The PDK used here is IHP SG13G2 with a modified .lib file: the timing, capacitance and power values were changed, while the .lef, .gds and wire RC files are unchanged. All results below are for the modified .lib, and differ from what the original PDK gives.

<file path="src/rtl/gardner_loop_ctrl.sv">
// gardner_loop_ctrl: Gardner timing-loop filter with acquire/track gain scheduling and lock detection
// clk, rst      : single clock, synchronous active-high reset
// enable        : loop run enable; low returns the loop to IDLE
// sym_valid     : one-cycle strobe per recovered symbol
// ted_err       : raw Gardner timing error for the current symbol
// error_n       : filtered, negated, saturated error to the corrector
// GARDNER_SHIFT : corrector gain shift (ACQ_SHIFT while acquiring, TRK_SHIFT while tracking)
// locked        : timing lock flag
// state_dbg     : current FSM state encoding
module gardner_loop_ctrl #(
    parameter int WIDTH         = 16,
    parameter int WIN_LOG2      = 5,
    parameter int ACQ_SHIFT     = 2,
    parameter int TRK_SHIFT     = 5,
    parameter int KI_SHIFT      = 6,
    parameter int LOCK_THRESH   = 4096,
    parameter int UNLOCK_THRESH = 16384,
    parameter int LOCK_WINDOWS  = 4
) (
    input  logic                    clk,
    input  logic                    rst,
    input  logic                    enable,
    input  logic                    sym_valid,
    input  logic signed [WIDTH-1:0] ted_err,
    output logic signed [WIDTH-1:0] error_n,
    output logic [3:0]              GARDNER_SHIFT,
    output logic                    locked,
    output logic [1:0]              state_dbg
);
    localparam int IW = WIDTH + 4;
    localparam int AW = WIDTH + WIN_LOG2;
    localparam int GW = $clog2(LOCK_WINDOWS + 1);
    localparam logic signed [WIDTH-1:0] E_MAX = {1'b0, {(WIDTH-1){1'b1}}};
    localparam logic signed [WIDTH-1:0] E_MIN = {1'b1, {(WIDTH-1){1'b0}}};
    localparam logic signed [IW-1:0] I_MAX = {1'b0, {(IW-1){1'b1}}};
    localparam logic signed [IW-1:0] I_MIN = {1'b1, {(IW-1){1'b0}}};
    localparam logic [AW-1:0] LOCK_T = AW'(LOCK_THRESH);
    localparam logic [AW-1:0] UNLOCK_T = AW'(UNLOCK_THRESH);
    typedef enum logic [1:0] {IDLE = 2'b00, ACQUIRE = 2'b01, TRACK = 2'b10, ILLEGAL = 2'b11} state_t;
    state_t                  state_q;
    logic signed [IW-1:0]    integ_q, integ_d, integ_sh;
    logic signed [IW:0]      integ_sum, filt, neg;
    logic signed [WIDTH-1:0] error_d;
    logic [WIDTH-1:0]        abs_err;
    logic [AW-1:0]           acc_q, total_d;
    logic [WIN_LOG2-1:0]     sym_cnt_q;
    logic [GW-1:0]           good_cnt_q;
    logic [1:0]              bad_cnt_q;
    logic                    win_end, good_win, bad_win;
    // One guard bit on every sum so overflow is visible before clamping.
    assign integ_sum = {integ_q[IW-1], integ_q} + {{5{ted_err[WIDTH-1]}}, ted_err};
    assign integ_d   = (integ_sum[IW] == integ_sum[IW-1]) ? integ_sum[IW-1:0] : (integ_sum[IW] ? I_MIN : I_MAX);
    assign integ_sh  = integ_q >>> KI_SHIFT;
    assign filt      = {integ_sh[IW-1], integ_sh} + {{5{ted_err[WIDTH-1]}}, ted_err};
    assign neg       = -filt;
    // Fits in WIDTH bits only when all bits above the WIDTH-bit sign agree with it.
    assign error_d   = (&neg[IW:WIDTH-1] || ~|neg[IW:WIDTH-1]) ? neg[WIDTH-1:0] : (neg[IW] ? E_MIN : E_MAX);
    // The most negative error has no positive twin; clamp its magnitude.
    assign abs_err   = ted_err[WIDTH-1] ? ((ted_err == E_MIN) ? E_MAX : -ted_err) : ted_err;
    assign total_d   = acc_q + {{WIN_LOG2{1'b0}}, abs_err};
    assign win_end   = &sym_cnt_q;
    assign good_win  = total_d < LOCK_T;
    assign bad_win   = total_d > UNLOCK_T;
    assign state_dbg = state_q;
    always_ff @(posedge clk) begin
        if (rst || !enable || state_q == ILLEGAL) begin
            state_q       <= IDLE;
            integ_q       <= '0;
            acc_q         <= '0;
            sym_cnt_q     <= '0;
            good_cnt_q    <= '0;
            bad_cnt_q     <= '0;
            error_n       <= '0;
            GARDNER_SHIFT <= 4'(ACQ_SHIFT);
            locked        <= 1'b0;
        end else if (state_q == IDLE) begin
            state_q <= ACQUIRE;
        end else if (sym_valid) begin
            integ_q   <= integ_d;
            error_n   <= error_d;
            acc_q     <= win_end ? '0 : total_d;
            sym_cnt_q <= sym_cnt_q + WIN_LOG2'(1);
            if (win_end && state_q == ACQUIRE) begin
                if (!good_win) begin
                    good_cnt_q <= '0;
                end else if (good_cnt_q + GW'(1) == GW'(LOCK_WINDOWS)) begin
                    state_q       <= TRACK;
                    locked        <= 1'b1;
                    GARDNER_SHIFT <= 4'(TRK_SHIFT);
                    good_cnt_q    <= '0;
                end else begin
                    good_cnt_q <= good_cnt_q + GW'(1);
                end
            end
            if (win_end && state_q == TRACK) begin
                if (!bad_win) begin
                    bad_cnt_q <= '0;
                end else if (bad_cnt_q == 2'd1) begin
                    state_q       <= ACQUIRE;
                    locked        <= 1'b0;
                    GARDNER_SHIFT <= 4'(ACQ_SHIFT);
                    bad_cnt_q     <= '0;
                    integ_q       <= '0;
                end else begin
                    bad_cnt_q <= bad_cnt_q + 2'd1;
                end
            end
        end
    end
endmodule

</file>
<file path="config.mk">
export PLATFORM = ihp-sg13g2
export DESIGN_NAME = gardner_loop_ctrl
export DESIGN_NICKNAME = d
export VERILOG_FILES = /design/src/rtl/gardner_loop_ctrl.sv
export SDC_FILE = /design/constraint.sdc
export NUM_CORES = 1
export LEC_CHECK = 0
export BUFFER_PORTS_ARGS = -buffer_cell sg13g2_buf_4
export CAP_MARGIN = 20
export CORE_MARGIN = 20
export CORE_UTILIZATION = 69
export CTS_BUF_LIST = sg13g2_buf_16
export DETAILED_ROUTE_END_ITERATION = 6
export HOLD_SLACK_MARGIN = 0.08
export LIB_FILES = /design/modified/sg13g2_stdcell_typ_1p20V_25C.lib
export PLACE_DENSITY = 0.95
export SETUP_SLACK_MARGIN = 0.3
export SYNTH_ARGS = -nofsm -noshare
export SYNTH_HDL_FRONTEND = slang
export SYNTH_SLANG_ARGS = --single-unit
</file>
<file path="constraint.sdc">
create_clock -name clk -period 4.3 [get_ports clk]
set_input_delay 0.43 -clock clk [delete_from_list [all_inputs] [get_ports clk]]
set_output_delay 0.43 -clock clk [all_outputs]
set_load 0.01 [all_outputs]
</file>
<file path="ihp-sg13g2_excerpts/config.mk">
# From ihp-sg13g2/config.mk (excerpt)
# The design's config.mk overrides what is set with ?=.
export DONT_USE_CELLS += \
sg13g2_lgcp_1 \
sg13g2_sighold \
sg13g2_slgcp_1 \
sg13g2_dfrbp_2
export IO_PLACER_V ?= Metal2
export IO_PLACER_H ?= Metal3
export CORE_MARGIN ?= 17.5
export PLACE_DENSITY ?= 0.65
export MIN_ROUTING_LAYER    ?= Metal2
export MAX_ROUTING_LAYER    ?= Metal5
</file>
<file path="ihp-sg13g2_excerpts/tech.lef">
# From ihp-sg13g2/lef/sg13g2_tech.lef (excerpt)
LAYER Metal2
  TYPE ROUTING ;
  DIRECTION VERTICAL ;
  PITCH 0.48 ;
  WIDTH 0.20 ;
END Metal2
LAYER Metal3
  TYPE ROUTING ;
  DIRECTION HORIZONTAL ;
  PITCH 0.42 ;
  WIDTH 0.20 ;
END Metal3
LAYER Metal4
  TYPE ROUTING ;
  DIRECTION VERTICAL ;
  PITCH 0.48 ;
  WIDTH 0.20 ;
END Metal4
LAYER Metal5
  TYPE ROUTING ;
  DIRECTION HORIZONTAL ;
  PITCH 0.42 ;
  WIDTH 0.20 ;
END Metal5
# From ihp-sg13g2/lef/sg13g2_stdcell.lef (excerpt)
SITE CoreSite
  CLASS CORE ;
  SIZE 0.48 BY 3.78 ;
END CoreSite
</file>
<file path="ihp-sg13g2_excerpts/setRC.tcl">
# From ihp-sg13g2/setRC.tcl (excerpt)
# Resistance in kohm and capacitance in pF, per um of wire. Final timing uses extracted values instead.
set_layer_rc -layer Metal2 -resistance 2.53519E-03 -capacitance 1.69121E-04
set_layer_rc -layer Metal3 -resistance 1.54329E-03 -capacitance 1.82832E-04
set_layer_rc -layer Metal4 -resistance 6.31424E-04 -capacitance 1.66454E-04
set_layer_rc -layer Metal5 -resistance 6.84051E-04 -capacitance 8.57431E-05
set_wire_rc -signal -resistance 2.07259E-03 -capacitance 1.73072E-04
set_wire_rc -clock -resistance 2.48603E-03 -capacitance 1.44812E-04
</file>
<file path="ihp-sg13g2_excerpts/modified/cells.lib">
/* Modified .lib (not the original IHP SG13G2 values) */
/* An excerpt, not the whole library; the values are the modified ones that the flow read. It holds,
   for a selection of cell families, the type with the most total area after synthesis of the first
   run. Some cells of the worst setup path after layout of the first run are included. Delay tables
   are given for some arcs of that path, cut to the rows and columns near its slews and loads. Where
   several tables fit an arc's edges, the slowest sets its delay; tables that set no delay on this
   path are left out. The other tables are samples, cut to their first index points. Other cells,
   attributes and tables are omitted. */
/* /design/modified/sg13g2_stdcell_typ_1p20V_25C.lib (modified) */
library (sg13g2_stdcell_typ_1p20V_25C) {
  delay_model : table_lookup;
  capacitive_load_unit (1,pf);
  leakage_power_unit : "1pW";
  time_unit : "1ns";
  voltage_unit : "1V";
  input_threshold_pct_fall : 50;
  input_threshold_pct_rise : 50;
  nom_voltage : 1.2;
  output_threshold_pct_fall : 50;
  output_threshold_pct_rise : 50;
  slew_lower_threshold_pct_fall : 20;
  slew_lower_threshold_pct_rise : 20;
  slew_upper_threshold_pct_fall : 80;
  slew_upper_threshold_pct_rise : 80;
  power_lut_template (POWER_7x7ds1) {
    variable_1 : input_transition_time;
    variable_2 : total_output_net_capacitance;
  }
  lu_table_template (TIMING_DELAY_7x7ds1) {
    variable_1 : input_net_transition;
    variable_2 : total_output_net_capacitance;
  }
  power_lut_template (passive_POWER_7x1ds1) {
    variable_1 : input_transition_time;
  }
  cell (sg13g2_a21oi_1) {
    area : 9.072;
    cell_leakage_power : 176.295;
    pin (Y) {
      direction : "output";
      function : "!((A1*A2)+B1)";
      internal_power () {
        related_pin : "B1";
        rise_power (POWER_7x7ds1) {
          index_1 ("0.0186, 0.0966, 0.174");
          index_2 ("0.001, 0.0234, 0.039");
          values ( \
            "0.00178587, 0.00214219, 0.00210932", \
            "0.00173854, 0.00194401, 0.00198226", \
            "0.00186117, 0.00188305, 0.00193043" \
          );
        }
      }
    }
    pin (A1) {
      direction : "input";
      capacitance : 0.00340573;
      rise_capacitance : 0.00337409;
      fall_capacitance : 0.00343737;
    }
    pin (A2) {
      direction : "input";
      capacitance : 0.00344592;
      rise_capacitance : 0.00349828;
      fall_capacitance : 0.00339357;
    }
    pin (B1) {
      direction : "input";
      capacitance : 0.00325247;
      rise_capacitance : 0.00333214;
      fall_capacitance : 0.0031728;
    }
  }
  cell (sg13g2_a221oi_1) {
    area : 14.5152;
    pin (Y) {
      direction : "output";
      function : "!((A1*A2)+(B1*B2)+C1)";
      timing () {
        related_pin : "C1";
        timing_sense : negative_unate;
        timing_type : combinational;
        when : "(!A1 * !A2 * B1 * !B2)";
        cell_rise (TIMING_DELAY_7x7ds1) {
          index_1 ("0.0186, 0.0966, 0.174, 0.3294");
          index_2 ("0.001, 0.0234");
          values ( \
            "0.0462349, 0.173193", \
            "0.0678174, 0.197737", \
            "0.0830619, 0.222108", \
            "0.10427, 0.268848" \
          );
        }
      }
    }
    pin (A1) {
      direction : "input";
      capacitance : 0.0033522;
      rise_capacitance : 0.00332361;
      fall_capacitance : 0.00338079;
    }
    pin (A2) {
      direction : "input";
      capacitance : 0.00339279;
      rise_capacitance : 0.00344736;
      fall_capacitance : 0.00333823;
    }
    pin (B1) {
      direction : "input";
      capacitance : 0.00330472;
      rise_capacitance : 0.00329532;
      fall_capacitance : 0.00331412;
    }
    pin (B2) {
      direction : "input";
      capacitance : 0.00341327;
      rise_capacitance : 0.00348633;
      fall_capacitance : 0.00334021;
    }
    pin (C1) {
      direction : "input";
      capacitance : 0.00322717;
      rise_capacitance : 0.00331471;
      fall_capacitance : 0.00313963;
    }
  }
  cell (sg13g2_and2_1) {
    area : 9.072;
    cell_leakage_power : 198.158;
    pin (X) {
      direction : "output";
      function : "(A*B)";
      timing () {
        related_pin : "A";
        timing_sense : positive_unate;
        timing_type : combinational;
        cell_fall (TIMING_DELAY_7x7ds1) {
          index_1 ("0.0186, 0.0966");
          index_2 ("0.001, 0.0234, 0.039");
          values ( \
            "0.0467958, 0.0932073, 0.122194", \
            "0.0746481, 0.122217, 0.151321" \
          );
        }
      }
    }
    pin (A) {
      direction : "input";
      capacitance : 0.00312735;
      rise_capacitance : 0.00312958;
      fall_capacitance : 0.00312511;
    }
    pin (B) {
      direction : "input";
      capacitance : 0.00311943;
      rise_capacitance : 0.00318508;
      fall_capacitance : 0.00305377;
    }
  }
  cell (sg13g2_buf_1) {
    area : 7.2576;
    cell_leakage_power : 215.118;
    pin (X) {
      direction : "output";
      function : "A";
    }
    pin (A) {
      direction : "input";
      capacitance : 0.00201442;
      rise_capacitance : 0.00204053;
      fall_capacitance : 0.0019883;
    }
  }
  cell (sg13g2_buf_4) {
    area : 14.5152;
    pin (X) {
      direction : "output";
      function : "A";
      timing () {
        related_pin : "A";
        timing_sense : positive_unate;
        timing_type : combinational;
        cell_fall (TIMING_DELAY_7x7ds1) {
          index_1 ("0.0186, 0.0966");
          index_2 ("0.001, 0.0936");
          values ( \
            "0.0624446, 0.126646", \
            "0.0998451, 0.165055" \
          );
        }
      }
    }
    pin (A) {
      direction : "input";
      capacitance : 0.00329491;
      rise_capacitance : 0.00343469;
      fall_capacitance : 0.00315515;
    }
  }
  cell (sg13g2_dfrbpq_1) {
    area : 48.9888;
    cell_leakage_power : 1189.5;
    pin (Q) {
      direction : "output";
      function : "IQ";
      timing () {
        related_pin : "CLK";
        timing_sense : non_unate;
        timing_type : rising_edge;
        cell_rise (TIMING_DELAY_7x7ds1) {
          index_1 ("0.0186, 0.0966");
          index_2 ("0.001, 0.0234, 0.039");
          values ( \
            "0.142244, 0.201616, 0.241034", \
            "0.176434, 0.236329, 0.275852" \
          );
        }
      }
    }
    pin (CLK) {
      direction : "input";
      capacitance : 0.00304665;
      rise_capacitance : 0.00326629;
      fall_capacitance : 0.0027904;
      internal_power () {
        rise_power (passive_POWER_7x1ds1) {
          index_1 ("0.0186, 0.0966");
          values ( \
            "0.00916884, 0.00884821" \
          );
        }
      }
    }
    pin (D) {
      direction : "input";
      capacitance : 0.00156158;
      rise_capacitance : 0.00155048;
      fall_capacitance : 0.00157269;
    }
    pin (RESET_B) {
      direction : "input";
      capacitance : 0.00559533;
      rise_capacitance : 0.00560625;
      fall_capacitance : 0.00558622;
    }
    ff (IQ,IQN) {
      clear : "RESET_B'";
      clocked_on : "CLK";
      next_state : "D";
    }
  }
  cell (sg13g2_inv_1) {
    area : 5.4432;
    cell_leakage_power : 88.2045;
    pin (Y) {
      direction : "output";
      function : "!(A)";
      timing () {
        related_pin : "A";
        timing_sense : negative_unate;
        timing_type : combinational;
        cell_rise (TIMING_DELAY_7x7ds1) {
          index_1 ("0.0186, 0.0966, 0.174");
          index_2 ("0.001, 0.0234");
          values ( \
            "0.0133671, 0.055183", \
            "0.0258917, 0.0827964", \
            "0.0321485, 0.10467" \
          );
        }
      }
    }
    pin (A) {
      direction : "input";
      capacitance : 0.00255203;
      rise_capacitance : 0.00259809;
      fall_capacitance : 0.00250598;
    }
  }
  cell (sg13g2_mux2_1) {
    area : 18.144;
    cell_leakage_power : 369.509;
    pin (X) {
      direction : "output";
      function : "(!S*A0)+(S*A1)";
      timing () {
        related_pin : "A0";
        timing_sense : positive_unate;
        timing_type : combinational;
        cell_rise (TIMING_DELAY_7x7ds1) {
          index_1 ("0.0186, 0.0966, 0.174");
          index_2 ("0.001, 0.0234, 0.039");
          values ( \
            "0.06221, 0.117818, 0.152772", \
            "0.0901744, 0.146045, 0.181074", \
            "0.109204, 0.165778, 0.20092" \
          );
        }
      }
    }
    pin (A0) {
      direction : "input";
      capacitance : 0.00333666;
      rise_capacitance : 0.00338761;
      fall_capacitance : 0.0032857;
    }
    pin (A1) {
      direction : "input";
      capacitance : 0.00346153;
      rise_capacitance : 0.00351228;
      fall_capacitance : 0.00341078;
    }
    pin (S) {
      direction : "input";
      capacitance : 0.00606037;
      rise_capacitance : 0.00611591;
      fall_capacitance : 0.00600484;
    }
  }
  cell (sg13g2_nand2_1) {
    area : 7.2576;
    cell_leakage_power : 131.618;
    pin (Y) {
      direction : "output";
      function : "!(A*B)";
    }
    pin (A) {
      direction : "input";
      capacitance : 0.0023376;
      rise_capacitance : 0.00237139;
      fall_capacitance : 0.00230382;
    }
    pin (B) {
      direction : "input";
      capacitance : 0.00241228;
      rise_capacitance : 0.00250778;
      fall_capacitance : 0.00231676;
    }
  }
  cell (sg13g2_nand2_2) {
    area : 10.8864;
    pin (Y) {
      direction : "output";
      function : "!(A*B)";
      timing () {
        related_pin : "A";
        timing_sense : negative_unate;
        timing_type : combinational;
        cell_fall (TIMING_DELAY_7x7ds1) {
          index_1 ("0.0966, 0.174, 0.3294");
          index_2 ("0.0468, 0.078");
          values ( \
            "0.168186, 0.234819", \
            "0.203785, 0.274505", \
            "0.259793, 0.342466" \
          );
        }
      }
    }
    pin (A) {
      direction : "input";
      capacitance : 0.00452921;
      rise_capacitance : 0.00460422;
      fall_capacitance : 0.00445421;
    }
    pin (B) {
      direction : "input";
      capacitance : 0.00462764;
      rise_capacitance : 0.00482137;
      fall_capacitance : 0.0044339;
    }
  }
  cell (sg13g2_nor2_1) {
    area : 7.2576;
    cell_leakage_power : 117.751;
    pin (Y) {
      direction : "output";
      function : "!(A+B)";
      timing () {
        related_pin : "B";
        timing_sense : negative_unate;
        timing_type : combinational;
        cell_fall (TIMING_DELAY_7x7ds1) {
          index_1 ("0.0186, 0.0966, 0.174");
          index_2 ("0.001, 0.0234");
          values ( \
            "0.0162346, 0.054568", \
            "0.0319654, 0.0886379", \
            "0.0403623, 0.114076" \
          );
        }
      }
    }
    pin (A) {
      direction : "input";
      capacitance : 0.00285824;
      rise_capacitance : 0.00283145;
      fall_capacitance : 0.00288503;
    }
    pin (B) {
      direction : "input";
      capacitance : 0.00274392;
      rise_capacitance : 0.0028132;
      fall_capacitance : 0.00267462;
    }
  }
  cell (sg13g2_o21ai_1) {
    area : 9.072;
    cell_leakage_power : 281.141;
    pin (Y) {
      direction : "output";
      function : "!((A1+A2)*B1)";
      timing () {
        related_pin : "A2";
        timing_sense : negative_unate;
        timing_type : combinational;
        cell_rise (TIMING_DELAY_7x7ds1) {
          index_1 ("0.0966, 0.174, 0.3294");
          index_2 ("0.001, 0.0234");
          values ( \
            "0.0694389, 0.199074", \
            "0.0857482, 0.226568", \
            "0.109278, 0.277679" \
          );
        }
      }
      internal_power () {
        related_pin : "B1";
        rise_power (POWER_7x7ds1) {
          index_1 ("0.0186, 0.0966");
          index_2 ("0.001, 0.0234");
          values ( \
            "0.00112199, 0.00146223", \
            "0.00102038, 0.00130586" \
          );
        }
      }
    }
    pin (A1) {
      direction : "input";
      capacitance : 0.00360756;
      rise_capacitance : 0.00370667;
      fall_capacitance : 0.00350844;
    }
    pin (A2) {
      direction : "input";
      capacitance : 0.00357444;
      rise_capacitance : 0.00377447;
      fall_capacitance : 0.00337442;
    }
    pin (B1) {
      direction : "input";
      capacitance : 0.0034343;
      rise_capacitance : 0.00353059;
      fall_capacitance : 0.00333801;
    }
  }
  cell (sg13g2_or2_1) {
    area : 9.072;
    cell_leakage_power : 165.449;
    pin (X) {
      direction : "output";
      function : "(A+B)";
    }
    pin (A) {
      direction : "input";
      capacitance : 0.00209844;
      rise_capacitance : 0.00209041;
      fall_capacitance : 0.00210646;
    }
    pin (B) {
      direction : "input";
      capacitance : 0.00195255;
      rise_capacitance : 0.00199662;
      fall_capacitance : 0.00190848;
    }
  }
  cell (sg13g2_or4_1) {
    area : 14.5152;
    pin (X) {
      direction : "output";
      function : "(A+B+C+D)";
      timing () {
        related_pin : "B";
        timing_sense : positive_unate;
        timing_type : combinational;
        cell_fall (TIMING_DELAY_7x7ds1) {
          index_1 ("0.0186, 0.0966, 0.174");
          index_2 ("0.001, 0.0234, 0.039");
          values ( \
            "0.166819, 0.246797, 0.284735", \
            "0.191223, 0.271346, 0.30945", \
            "0.209444, 0.290128, 0.328449" \
          );
        }
      }
    }
    pin (A) {
      direction : "input";
      capacitance : 0.00219967;
      rise_capacitance : 0.00221087;
      fall_capacitance : 0.00218848;
    }
    pin (B) {
      direction : "input";
      capacitance : 0.00212258;
      rise_capacitance : 0.00215241;
      fall_capacitance : 0.00209275;
    }
    pin (C) {
      direction : "input";
      capacitance : 0.00209473;
      rise_capacitance : 0.00213806;
      fall_capacitance : 0.00205141;
    }
    pin (D) {
      direction : "input";
      capacitance : 0.00202495;
      rise_capacitance : 0.00211358;
      fall_capacitance : 0.00193631;
    }
  }
  cell (sg13g2_tiehi) {
    area : 7.2576;
    cell_leakage_power : 81.8732;
    pin (L_HI) {
      direction : "output";
      function : "1";
    }
  }
  cell (sg13g2_xnor2_1) {
    area : 14.5152;
    cell_leakage_power : 533.662;
    pin (Y) {
      direction : "output";
      function : "!(A^B)";
      timing () {
        related_pin : "B";
        timing_sense : non_unate;
        timing_type : combinational;
        cell_fall (TIMING_DELAY_7x7ds1) {
          index_1 ("0.0966, 0.174");
          index_2 ("0.001, 0.0234, 0.039");
          values ( \
            "0.0445702, 0.114554, 0.157378", \
            "0.0549931, 0.13509, 0.179902" \
          );
        }
      }
    }
    pin (A) {
      direction : "input";
      capacitance : 0.00505961;
      rise_capacitance : 0.00508948;
      fall_capacitance : 0.00502974;
    }
    pin (B) {
      direction : "input";
      capacitance : 0.00457948;
      rise_capacitance : 0.00459865;
      fall_capacitance : 0.00456031;
    }
  }
}
</file>
# results with the modified .lib
Cells and area after synthesis of the first run, for the excerpt's cell types
instances and area
  cell              count  area (um^2)
  dfrbpq_1          74     3625.2
  o21ai_1           111    1007.0
  a21oi_1           103    934.4
  nor2_1            126    914.5
  xnor2_1           61     885.4
  nand2_1           109    791.1
  buf_1             79     573.4
  a221oi_1          34     493.5
  and2_1            36     326.6
  mux2_1            16     290.3
  inv_1             51     277.6
  or2_1             30     272.2
  buf_4             11     159.7
  or4_1             7      101.6
  nand2_2           2      21.8
  tiehi             1      7.3
  other types (20)  340    3794.3
  all cells         1191   14475.6

Slew, load and delay along the final worst setup path of the first run
Loads are pin plus wire capacitance. Wire resistance can move a delay away from a plain table lookup.

start of the path
  path kind = in2reg
  input arrival = 0.4300 ns

arc by arc
  cell      arc      edge in and out  input wire delay (ns)  input slew (ns)  fanout  load capacitance (pF)  arc delay (ns)
  buf_4     A to X   fall to fall     0.0000                 0.0001           4       0.0223                 0.0681
  buf_1     A to X   fall to fall     0.0006                 0.0302           8       0.0320                 0.1320
  buf_1     A to X   fall to fall     0.0005                 0.1047           8       0.0355                 0.1711
  buf_1     A to X   fall to fall     0.0001                 0.1155           5       0.0206                 0.1400
  and2_1    A to X   fall to fall     0.0000                 0.0730           2       0.0091                 0.0833
  a21o_1    A2 to X  fall to fall     0.0001                 0.0320           1       0.0044                 0.0880
  a221oi_1  C1 to Y  fall to rise     0.0000                 0.0235           2       0.0129                 0.1152
  buf_1     A to X   rise to rise     0.0001                 0.1694           8       0.0351                 0.2017
  xnor2_1   B to Y   rise to fall     0.0005                 0.1490           3       0.0148                 0.0988
  a22oi_1   B1 to Y  fall to rise     0.0002                 0.0731           1       0.0069                 0.0870
  nor2_1    B to Y   rise to fall     0.0001                 0.0767           1       0.0065                 0.0406
  or4_1     A to X   fall to fall     0.0001                 0.0344           1       0.0071                 0.1981
  or4_1     B to X   fall to fall     0.0001                 0.0490           1       0.0067                 0.1968
  nor3_2    B to Y   fall to rise     0.0000                 0.0480           2       0.0062                 0.0721
  nand3_1   A to Y   rise to fall     0.0000                 0.0584           2       0.0187                 0.1674
  o21ai_1   A2 to Y  fall to rise     0.0004                 0.1730           4       0.0223                 0.2190
  nand2_2   A to Y   rise to fall     0.0005                 0.2041           7       0.0479                 0.2170
  buf_1     A to X   fall to fall     0.0004                 0.1729           8       0.0646                 0.2539
  a221oi_1  C1 to Y  fall to rise     0.0016                 0.2040           1       0.0020                 0.0935

at the end point
  data arrival time = 3.0790 ns
  data required time = 4.3846 ns
  path slack = 1.3056 ns

# results with the modified .lib
==> results.yml, run 1 <==
outcome:
  status: "complete, but fails checks"
  violations: "max-fanout violations"
route:
  vias: 8975
  first_iter_violations: 763
  wl_per_cell_um: 25.4
  drc: 0
  vias_per_cell: 6.94
  dr.pass1.iters: 4
  postRouteWirelength_um: 32800
  detail-route-antenna-nets: 0
worst_setup_path:
  cp_top_family: "simple AND/OR/NAND/NOR gates"
  crit_required_ns: 4.38
  critPathSlowestCell: "buf_1"
  cp_max_fo: 8
  crit_arrival_ns: 3.08
  worst_setup_path_end_kind: "flip-flop"
  cpPeakStageDelay_ns: 0.25
  critPathBufInv: 6
  crit_path_start_kind: "primary input"
  cp_num_cells: 19
  critical_path_class: "primary input to flip-flop"
  reg2reg_depth: 15
  path_cells: "buf_4 > buf_1 > buf_1 > buf_1 > and2_1 > a21o_1 > a221oi_1 > buf_1 > xnor2_1 > a22oi_1 > nor2_1 > or4_1 > or4_1 > nor3_2 > nand3_1 > o21ai_1 > nand2_2 > buf_1 > a221oi_1"
  crit_top_cell: "buf_1"
cts:
  cts_tree: "built"
  cts_buffers: 17
  ctsHoldBuffers: 0
  clk_latency_ns: 0.20
  cts.sinks: 74
  cts_buffer_depth: 2
  cts_htree_levels: 4
  clk_pin_slew_ns: 0.03
  post_cts_resized: 0
  root_buffer: "buf_16"
  cts_setup_buffers: 0
worst_hold_path:
  worstHoldPathCells: 2
  hold_class: "flip-flop to flip-flop"
sta:
  min_period_ns: 2.99
  tightest_slew_ns: 0.537
  fin_worst_skew_ns: 0.00271
  finalCritPeriodShare_pct: 69.6
  relSlewSlack_pct: 78.6
  drv_slew: 0
  rsz0062_at_grt: "no"
  drv_fanout: 1
  hold_violations: 0
  fmaxAchievable_mhz: 334
  tns_ns: 0
  fin_ws_ns: 1.31
  setup_viol: 0
die:
  die-area_um2: 34200
  taps: 0
  start_util_pct: 71.6
  core_area_um2: 20200
  die_h_um: 185
  rows: 37
  io_pins: 43
  fp.dieW_um: 185
power_and_ir_drop:
  ir_drop_mv: 3.28
  static-leakage-power_nw: 623
  powerDensity_nw_per_um2: 105
grt:
  grt_max_degree: 17
  grt_pass1_vias: 8398
  antenna_found_initial: 0
  grtUsageTotal_pct: 12.9
  overflow: 0
  grt_pass1_wl_um: 52500
finish:
  drive_gt1_share_pct: 6.26
  multi_input_area_um2: 9460
  area_growth_pct: 10.2
  diodes: 0
  nets: 1309
  seqCellArea_um2: 3630
  final_util_pct: 78.9
  n_fill_cell: 841
placed_design:
  gp_congestion: 0.550
  pre_cts_ws_ns: 1.22
  hpwl_um: 25100
  port_buffers: 42
logic_synthesis:
  synth-main-ff-cell: "dfrbpq_1"
  synth-compound-area-share_pct: 23.2
  yosysTopAreaCell: "dfrbpq_1"
  syn_avg_cell_area_um2: 12.2
  yosysMostFrequentCell: "nor2_1"
  ys_seq_area_share_pct: 25.0
  yosysUniqueCellTypes: 36
  yosys-top-cells-count: "nor2_1, o21ai_1, nand2_1, a21oi_1, buf_1"
  synthCells: 1191
  synth_comb_area_leader: "simple AND/OR/NAND/NOR gates"
  synth_mux_area_share_pct: 2.01
  ys_seq_elements: 74
  synthSimpleGateAreaFrac_pct: 31.9
  synth_xor_area_share_pct: 8.32
  synthTopCellsByArea: "dfrbpq_1, o21ai_1, a21oi_1"
  yosysTopAreaCellShare_pct: 25.0
  yosysWarnings: 1
  mappedNetlistArea_um2: 14500
flow_run:
  cap_violations: 0
through the flow:
stage	instance area [um2]	total power [mW]	hold WS [ns]	instances
3_3_place_gp	15100	1.06	0.220	1270
6_report	15900	1.68	0.225	1293
3_5_place_dp	15100	1.06	0.220	1270
2_1_floorplan	15000	1.00	0.208	1264
5_1_grt	15900	1.74	0.239	1293
4_1_cts	15900	1.67	0.228	1293
final timing paths:
| path | to | slack, ns | start |
|---|---|---|---|
| worst max-delay path | integ_q[14]$_SDFFE_PP0P_ | 1.31 | ted_err[15] |
| worst min-delay path | good_cnt_q[2]$_SDFFE_PP0P_ | 0.23 | good_cnt_q[2]$_SDFFE_PP0P_ |
| worst max register to register | integ_q[14]$_SDFFE_PP0P_ | 1.65 | acc_q[1]$_SDFFE_PP0P_ |
| worst min register to register | good_cnt_q[2]$_SDFFE_PP0P_ | 0.23 | good_cnt_q[2]$_SDFFE_PP0P_ |
state kept, by name, summed over array words and instances, names as in the netlist, 2 cells and up:
signal         cells
bad_cnt_q          2
GARDNER_SHIFT      4
state_dbg          2
sym_cnt_q          5
acc_q             21
integ_q           20
good_cnt_q         3
error_n           16
power by group:
| group | switching (mW) | internal, mW |
|---|---|---|
| Clock | 0.247 | 0.357 |
| Sequential | 0.00632 | 0.783 |
| Combinational | 0.188 | 0.0940 |
metal layers:
layer	part of all wire, %	GRT usage (%)	wire length, um	vias up
Metal1	-	-	-	4303
Metal2	46	32.0	15100	4061
Metal3	44	20.2	14500	596
Metal4	9.6	0.996	3150	15
Metal5	0.23	0	75	-
tightest hold or removal path, delay by kind of cell, from the launching register on:
family,cells,cell delay (ns)
DFF,1,0.15
buffers and inverters,1,0.02
and+or+nand+nor,1,0.02
cells by family after synthesis:
kind of cell	after synthesis
mux	16
simple gates	518
compound gates	325
flops	74
other cells	1
buf+inv	174
xor+xnor	83
area by class of cell:
| class | instances | area share (%) |
|---|---|---|
| Multi-Input combinational cell | 942 | 59.3 |
| Sequential cell | 74 | 22.7 |
| Timing Repair Buffer | 129 | 7.78 |
| Clock buffer | 17 | 4.84 |
| Tie cell | 74 | 3.37 |
| Inverter | 51 | 1.74 |
| Clock inverter | 6 | 0.205 |
layout by cell type (no fill, tap or decap), drive strengths merged, types with 22 or more instances in the layout:
master / netlist / routed
a21o: 32 / 32
a21oi: 109 / 109
a221oi: 34 / 34
a22oi: 39 / 39
and2: 36 / 36
buf: 123 / 146
dfrbpq: 74 / 74
inv: 51 / 57
nand2: 111 / 111
nand2b: 22 / 22
nand3: 40 / 40
nor2: 133 / 133
nor3: 39 / 39
o21ai: 111 / 111
or2: 30 / 30
tiehi: 1 / 74
xnor2: 61 / 61
xor2: 22 / 22
(Power assumes the default switching activity.)
==> inputs of run 2 (changes only) <==
--- a/config.mk
+++ b/config.mk
@@ -8,12 +8,12 @@
 export BUFFER_PORTS_ARGS = -buffer_cell sg13g2_buf_4
 export CAP_MARGIN = 20
 export CORE_MARGIN = 20
-export CORE_UTILIZATION = 69
+export CORE_UTILIZATION = 64
 export CTS_BUF_LIST = sg13g2_buf_16
 export DETAILED_ROUTE_END_ITERATION = 6
 export HOLD_SLACK_MARGIN = 0.08
 export LIB_FILES = /design/modified/sg13g2_stdcell_typ_1p20V_25C.lib
-export PLACE_DENSITY = 0.95
+export PLACE_DENSITY = 0.92
 export SETUP_SLACK_MARGIN = 0.3
 export SYNTH_ARGS = -nofsm -noshare
 export SYNTH_HDL_FRONTEND = slang
==> constraint.sdc (replaced) <==
create_clock -name clk -period 2.85 [get_ports clk]
set_input_delay 0.285 -clock clk [delete_from_list [all_inputs] [get_ports clk]]
set_output_delay 0.285 -clock clk [all_outputs]
set_load 0.01 [all_outputs]
# results with the modified .lib
==> run 2 against run 1 <==
Against the previous run: the flow still finishes with violations (max-fanout violations); sequential share of layout area decreased by 0.33 points; register-to-register slack got worse by 1.2 ns; critical path depth decreased by 1; wire length decreased by 1.7%; via count decreased by 2.0%; die area increased by 6.1%.
==> results.yml, run 2 (synthesis gave the netlist of run 1 again) <==
cts:
  cts_buffer_depth: 2
  cts_tree: "built"
  cts_htree_levels: 4
  clk_latency_ns: 0.21
  cts_buffers: 17
  ctsHoldBuffers: 0
  root_buffer: "buf_16"
  cts.sinks: 74
  clk_pin_slew_ns: 0.02
finish:
  drive_gt1_share_pct: 7.44
  top_regs: "acc_q (21), integ_q (20), error_n (16)"
  layout_common_cells: "nor2_1, o21ai_1, nand2_1"
  nets: 1333
  diodes: 0
  layout_commonest_cell: "nor2_1"
  largest_register_ffs: 21
  regMostFlops: "acc_q"
  area_growth_pct: 11.8
sta:
  hold_violations: 0
  finalCritPeriodShare_pct: 86.0
  relSlewSlack_pct: 87.7
  drv_slew: 0
  rsz0062_at_grt: "no"
  setup_viol: 0
  tightest_slew_ns: 0.309
  fmaxAchievable_mhz: 408
  drv_fanout: 1
  tns_ns: 0
  fin_worst_skew_ns: 0.0102
  min_period_ns: 2.45
  fin_hold_ws_ns: 0.230
worst_hold_path:
  worstHoldPathCells: 2
  hold_start: "good_cnt_q[2]$_SDFFE_PP0P_"
  worstHoldEndpoint: "good_cnt_q[2]$_SDFFE_PP0P_"
  hold_class: "flip-flop to flip-flop"
power_and_ir_drop:
  powerDensity_nw_per_um2: 156
  clockPowerShare_pct: 35.9
  internal-power_mw: 1.86
  static-leakage-power_nw: 745
  power.switching_mw: 0.659
  seqPwrFrac_pct: 47.2
  p_comb_share_pct: 16.9
  p_sw_share_pct: 26.1
  ir_drop_mv: 6.19
grt:
  grt_pass1_wl_um: 51100
  grt_pass1_vias: 8274
  grtUsageTotal_pct: 11.8
  antenna_found_initial: 0
  overflow: 0
  grt_max_degree: 17
outcome:
  violations: "max-fanout violations"
  status: "complete, but fails checks"
die:
  io_pins: 43
  rows: 39
  fp.dieW_um: 190
  taps: 0
  core_area_um2: 22100
  die_h_um: 190
  die-area_um2: 36300
  start_util_pct: 65.4
route:
  detail-route-antenna-nets: 0
  wl_per_cell_um: 24.5
  postRouteWirelength_um: 32300
  metal3_length_um: 14600
  metal4WireLength_um: 2600
  drc: 0
  vias: 8799
  vias_per_cell: 6.68
  first_iter_violations: 715
  metal2_length_um: 15100
  dr.pass1.iters: 5
worst_setup_path:
  critical_path_class: "primary input to flip-flop"
  reg2reg_depth: 14
  cp_max_fo: 8
  reg2reg_slack_ns: 0.47
  r2r-end: "error_n[4]$_SDFFE_PP0P_"
  crit_required_ns: 2.96
  crit_path_start_kind: "primary input"
  worst_setup_path_end_kind: "flip-flop"
  reg2reg_from: "integ_q[11]$_SDFFE_PP0P_"
  crit_arrival_ns: 2.56
placed_design:
  hpwl_um: 25100
  port_buffers: 42
  gp_congestion: 0.532
flow_run:
  cap_violations: 0
run 2: changes by cell type in the layout (fill, tap and decap cells not counted), sizes merged:
| cell | change |
|---|---|
| buf | +24 |
run 2: critical path, stage by stage:
cell and delay, ns:
buf_4 0.08, or4_1 0.25, buf_1 0.14, nor2_2 0.14, a221oi_1 0.10, buf_1 0.16, and2_1 0.12, a22oi_1 0.07
nor2_1 0.03, or4_1 0.18, or4_1 0.20, nor3_2 0.08, nand3_1 0.16, o21ai_1 0.12, buf_2 0.13, nand2_2 0.07
buf_1 0.16, a21o_1 0.10
run 2: metal layers:
layer,up-vias,share of wire [%],track usage (%)
Metal5,-,0,0
Metal4,0,8.0,0.433
Metal3,463,45,18.8
Metal2,3985,47,29.2
Metal1,4351,-,-
run 2: worst max-delay path by stage:
stage,from,end,cells past startpoint
final,ted_err[3],GARDNER_SHIFT[1]$_SDFFE_PP1P_,18
after global routing,ted_err[0],integ_q[13]$_SDFFE_PP0P_,17
after CTS,ted_err[1],integ_q[2]$_SDFFE_PP0P_,17
after detailed placement,ted_err[1],integ_q[7]$_SDFFE_PP0P_,16
after global placement,ted_err[1],integ_q[7]$_SDFFE_PP0P_,16
after floorplan,ted_err[0],integ_q[10]$_SDFFE_PP0P_,18
run 2: cell type report:
type / instances / area (um2)
Multi-Input combinational cell: 942 / 9460
Tie cell: 74 / 537
Fill cell: 1092 / 5960
Sequential cell: 74 / 3630
Clock buffer: 17 / 771
Clock inverter: 6 / 32.7
Inverter: 51 / 278
Timing Repair Buffer: 153 / 1480
run 2: power groups by stage:
stage	Combinational, mW	Clock [mW]	Sequential (mW)
2_1_floorplan	0.317	0	1.19
3_3_place_gp	0.396	0	1.20
3_5_place_dp	0.407	0	1.20
4_1_cts	0.411	0.914	1.19
5_1_grt	0.469	0.955	1.19
6_report	0.428	0.905	1.19
run 2: metrics by stage:
step | instance area, um2 | setup slack, ns | util, % | power, mW | cells
final | 16200 | 0.398 | 73.1 | 2.52 | 1317
after global routing | 16200 | 0.301 | 73.1 | 2.62 | 1317
after floorplan | 15000 | 0.679 | - | 1.51 | 1264
after CTS | 16100 | 0.317 | 72.5 | 2.52 | 1305
after global placement | 15200 | 0.136 | 68.8 | 1.59 | 1281
after detailed placement | 15200 | 0.0615 | 68.8 | 1.61 | 1281
run 2: what timing repair did:
action / 4_1_cts / 5_1_grt
endpoints found under the hold margin: 0 / 0
gates resized for setup: 0 / 10
setup buffers: 1 / 12
pin swaps: 1 / 7
endpoints found under the setup margin: 12 / 32
==> inputs of run 3 (changes only) <==
--- a/config.mk
+++ b/config.mk
@@ -5,12 +5,14 @@
 export SDC_FILE = /design/constraint.sdc
 export NUM_CORES = 1
 export LEC_CHECK = 0
-export BUFFER_PORTS_ARGS = -buffer_cell sg13g2_buf_4
 export CAP_MARGIN = 20
+export CELL_PAD_IN_SITES_DETAIL_PLACEMENT = 1
+export CELL_PAD_IN_SITES_GLOBAL_PLACEMENT = 1
 export CORE_MARGIN = 20
-export CORE_UTILIZATION = 64
+export CORE_UTILIZATION = 50
 export CTS_BUF_LIST = sg13g2_buf_16
 export DETAILED_ROUTE_END_ITERATION = 6
+export DONT_BUFFER_PORTS = 1
 export HOLD_SLACK_MARGIN = 0.08
 export LIB_FILES = /design/modified/sg13g2_stdcell_typ_1p20V_25C.lib
 export PLACE_DENSITY = 0.92
# results with the modified .lib
==> run 3 against run 2 <==
Against the previous run: the run still ends with max-fanout violations unresolved; non-clock buffer count down 68; die area up 22%; total power shrank 1.3%; final cell count down 5.2%; first-iteration DRC count decreased by 17%; wire length grew 16%; utilization is 19 points lower; clock skew barely moved; global-route usage decreased by 0.58 points; critical endpoint unchanged; highest routed layer is now Metal5.
==> results.yml, run 3 (synthesis gave the netlist of run 1 again) <==
placed_design:
  port_buffers: 0
  hpwl_um: 28700
  dp_cells: 1210
  gp_congestion: 0.500
  placed_area_um2: 14400
cts:
  cts_tree: "built"
  cts_htree_levels: 4
  cts.sinks: 74
  cts_buffers: 17
  root_buffer: "buf_16"
  ctsHoldBuffers: 0
  clk_latency_ns: 0.21
  cts_buffer_depth: 2
  clk_pin_slew_ns: 0.02
flow_run:
  cap_violations: 0
power_and_ir_drop:
  clockPowerShare_pct: 36.8
  static-leakage-power_nw: 1110
  seqPwrFrac_pct: 47.9
  ir_drop_mv: 15.0
  power.switching_mw: 0.640
  powerDensity_nw_per_um2: 162
  p_sw_share_pct: 25.7
  internal-power_mw: 1.85
  p_comb_share_pct: 15.3
die:
  start_util_pct: 51.2
  die-area_um2: 44200
  core_area_um2: 28300
  io_pins: 43
  fp.dieW_um: 210
  die_h_um: 210
  rows: 44
  taps: 0
worst_setup_path:
  critical_path_class: "primary input to flip-flop"
  crit_arrival_ns: 2.56
  crit_path_start_kind: "primary input"
  worst_setup_path_end_kind: "flip-flop"
  cp_max_fo: 21
  reg2reg_from: "acc_q[1]$_SDFFE_PP0P_"
  reg2reg_slack_ns: 0.49
  r2r-end: "GARDNER_SHIFT[1]$_SDFFE_PP1P_"
  crit_required_ns: 2.95
  critPathBufInv: 2
  reg2reg_depth: 15
  path_cells: "or4_1 > buf_4 > nor2_2 > a221oi_1 > nor2_1 > nor3_1 > a21oi_1 > nor3_1 > mux2_1 > nor2_1 > nand3_1 > o21ai_1 > nand2_2 > buf_1 > a21o_1"
  cpPeakStageDelay_ns: 0.33
  cp_top_family: "simple AND/OR/NAND/NOR gates"
  critPathSlowestCell: "a221oi_1"
route:
  first_iter_violations: 595
  vias_per_cell: 6.91
  dr.pass1.iters: 5
  detail-route-antenna-nets: 0
  postRouteWirelength_um: 37400
  wl_per_cell_um: 29.9
  drc: 0
  vias: 8631
sta:
  finalCritPeriodShare_pct: 86.4
  hold_violations: 0
  drv_slew: 0
  min_period_ns: 2.46
  relSlewSlack_pct: 79.5
  fin_worst_skew_ns: 0.0101
  rsz0062_at_grt: "no"
  setup_viol: 0
  tightest_slew_ns: 0.515
  fmaxAchievable_mhz: 406
  drv_fanout: 1
  tns_ns: 0
grt:
  grt_pass1_wl_um: 58600
  overflow: 0
  antenna_found_initial: 0
  grt_pass1_vias: 8575
  grtUsageTotal_pct: 11.2
  grt_max_degree: 47
outcome:
  violations: "max-fanout violations"
  status: "complete, but fails checks"
finish:
  layout_common_cells: "nor2_1, o21ai_1, nand2_1"
  n_fill_cell: 2140
  layout_commonest_cell: "nor2_1"
  largest_register_ffs: 21
  nets: 1265
  top_regs: "acc_q (21), integ_q (20), error_n (16)"
  fin_area_um2: 15400
  area_growth_pct: 6.19
  instances_no_fill: 1249
  diodes: 0
  drive_gt1_share_pct: 3.84
  final_util_pct: 54.4
  regMostFlops: "acc_q"
worst_hold_path:
  worstHoldPathCells: 2
  hold_start: "sym_valid"
  worstHoldEndpoint: "bad_cnt_q[0]$_SDFFE_PP0P_"
  hold_class: "primary input to flip-flop"
run 3: cell count changes in the layout (fill, tap and decap cells not counted):
cell   delta
buf_4    -47
buf_8     +2
buf_1    -18
buf_2     -5
run 3: power by group through the flow:
stage	Combinational (mW)	Sequential (mW)	Clock, mW
after floorplan	0.317	1.19	0
after detailed placement	0.363	1.20	0
after global placement	0.348	1.20	0
after global routing	0.420	1.19	0.980
after CTS	0.369	1.19	0.937
final	0.381	1.19	0.918
run 3: worst max-delay path by stage:
stage	startpoint	end	slack, ns	cells after the start
2_1_floorplan	ted_err[0]	integ_q[10]$_SDFFE_PP0P_	0.68	18
3_3_place_gp	ted_err[1]	integ_q[14]$_SDFFE_PP0P_	0.35	14
3_5_place_dp	ted_err[1]	integ_q[7]$_SDFFE_PP0P_	0.18	15
4_1_cts	ted_err[1]	integ_q[14]$_SDFFE_PP0P_	0.41	15
5_1_grt	ted_err[1]	integ_q[0]$_SDFFE_PP0P_	0.25	16
6_report	ted_err[1]	GARDNER_SHIFT[1]$_SDFFE_PP1P_	0.39	15
run 3: metrics by stage:
| stage | hold slack, ns | worst slack, ns | power [mW] |
|---|---|---|---|
| finish | 0.199 | 0.387 | 2.49 |
| global route | 0.168 | 0.254 | 2.59 |
| CTS | 0.160 | 0.410 | 2.50 |
| detailed placement | 0.220 | 0.185 | 1.56 |
| global placement | 0.224 | 0.347 | 1.55 |
| floorplan | 0.208 | 0.679 | 1.51 |
run 3: per-layer routing:
layer	share of wire (%)	routed length (um)	GRT usage (%)	vias to the layer above
Metal5	0.080	30	0	-
Metal4	6.2	2310	0.838	4
Metal3	42	15600	16.7	343
Metal2	52	19400	28.9	4069
Metal1	-	-	-	4215
run 3: timing repair:
| item | in CTS | in global routing |
|---|---|---|
| setup endpoints to repair | 0 | 30 |
| endpoints found under the hold margin | 0 | 0 |
| setup buffers | 0 | 16 |
| gates resized for setup | 0 | 2 |
run 3: final cells by class:
class	count	area [um2]	share of cell area (%)
multi-input combinational	942	9460	61.5
inverter	51	278	1.81
clock inverter	6	32.7	0.212
sequential	74	3630	23.6
tie	74	537	3.49
timing repair buffer	85	668	4.34
clock buffer	17	771	5.02
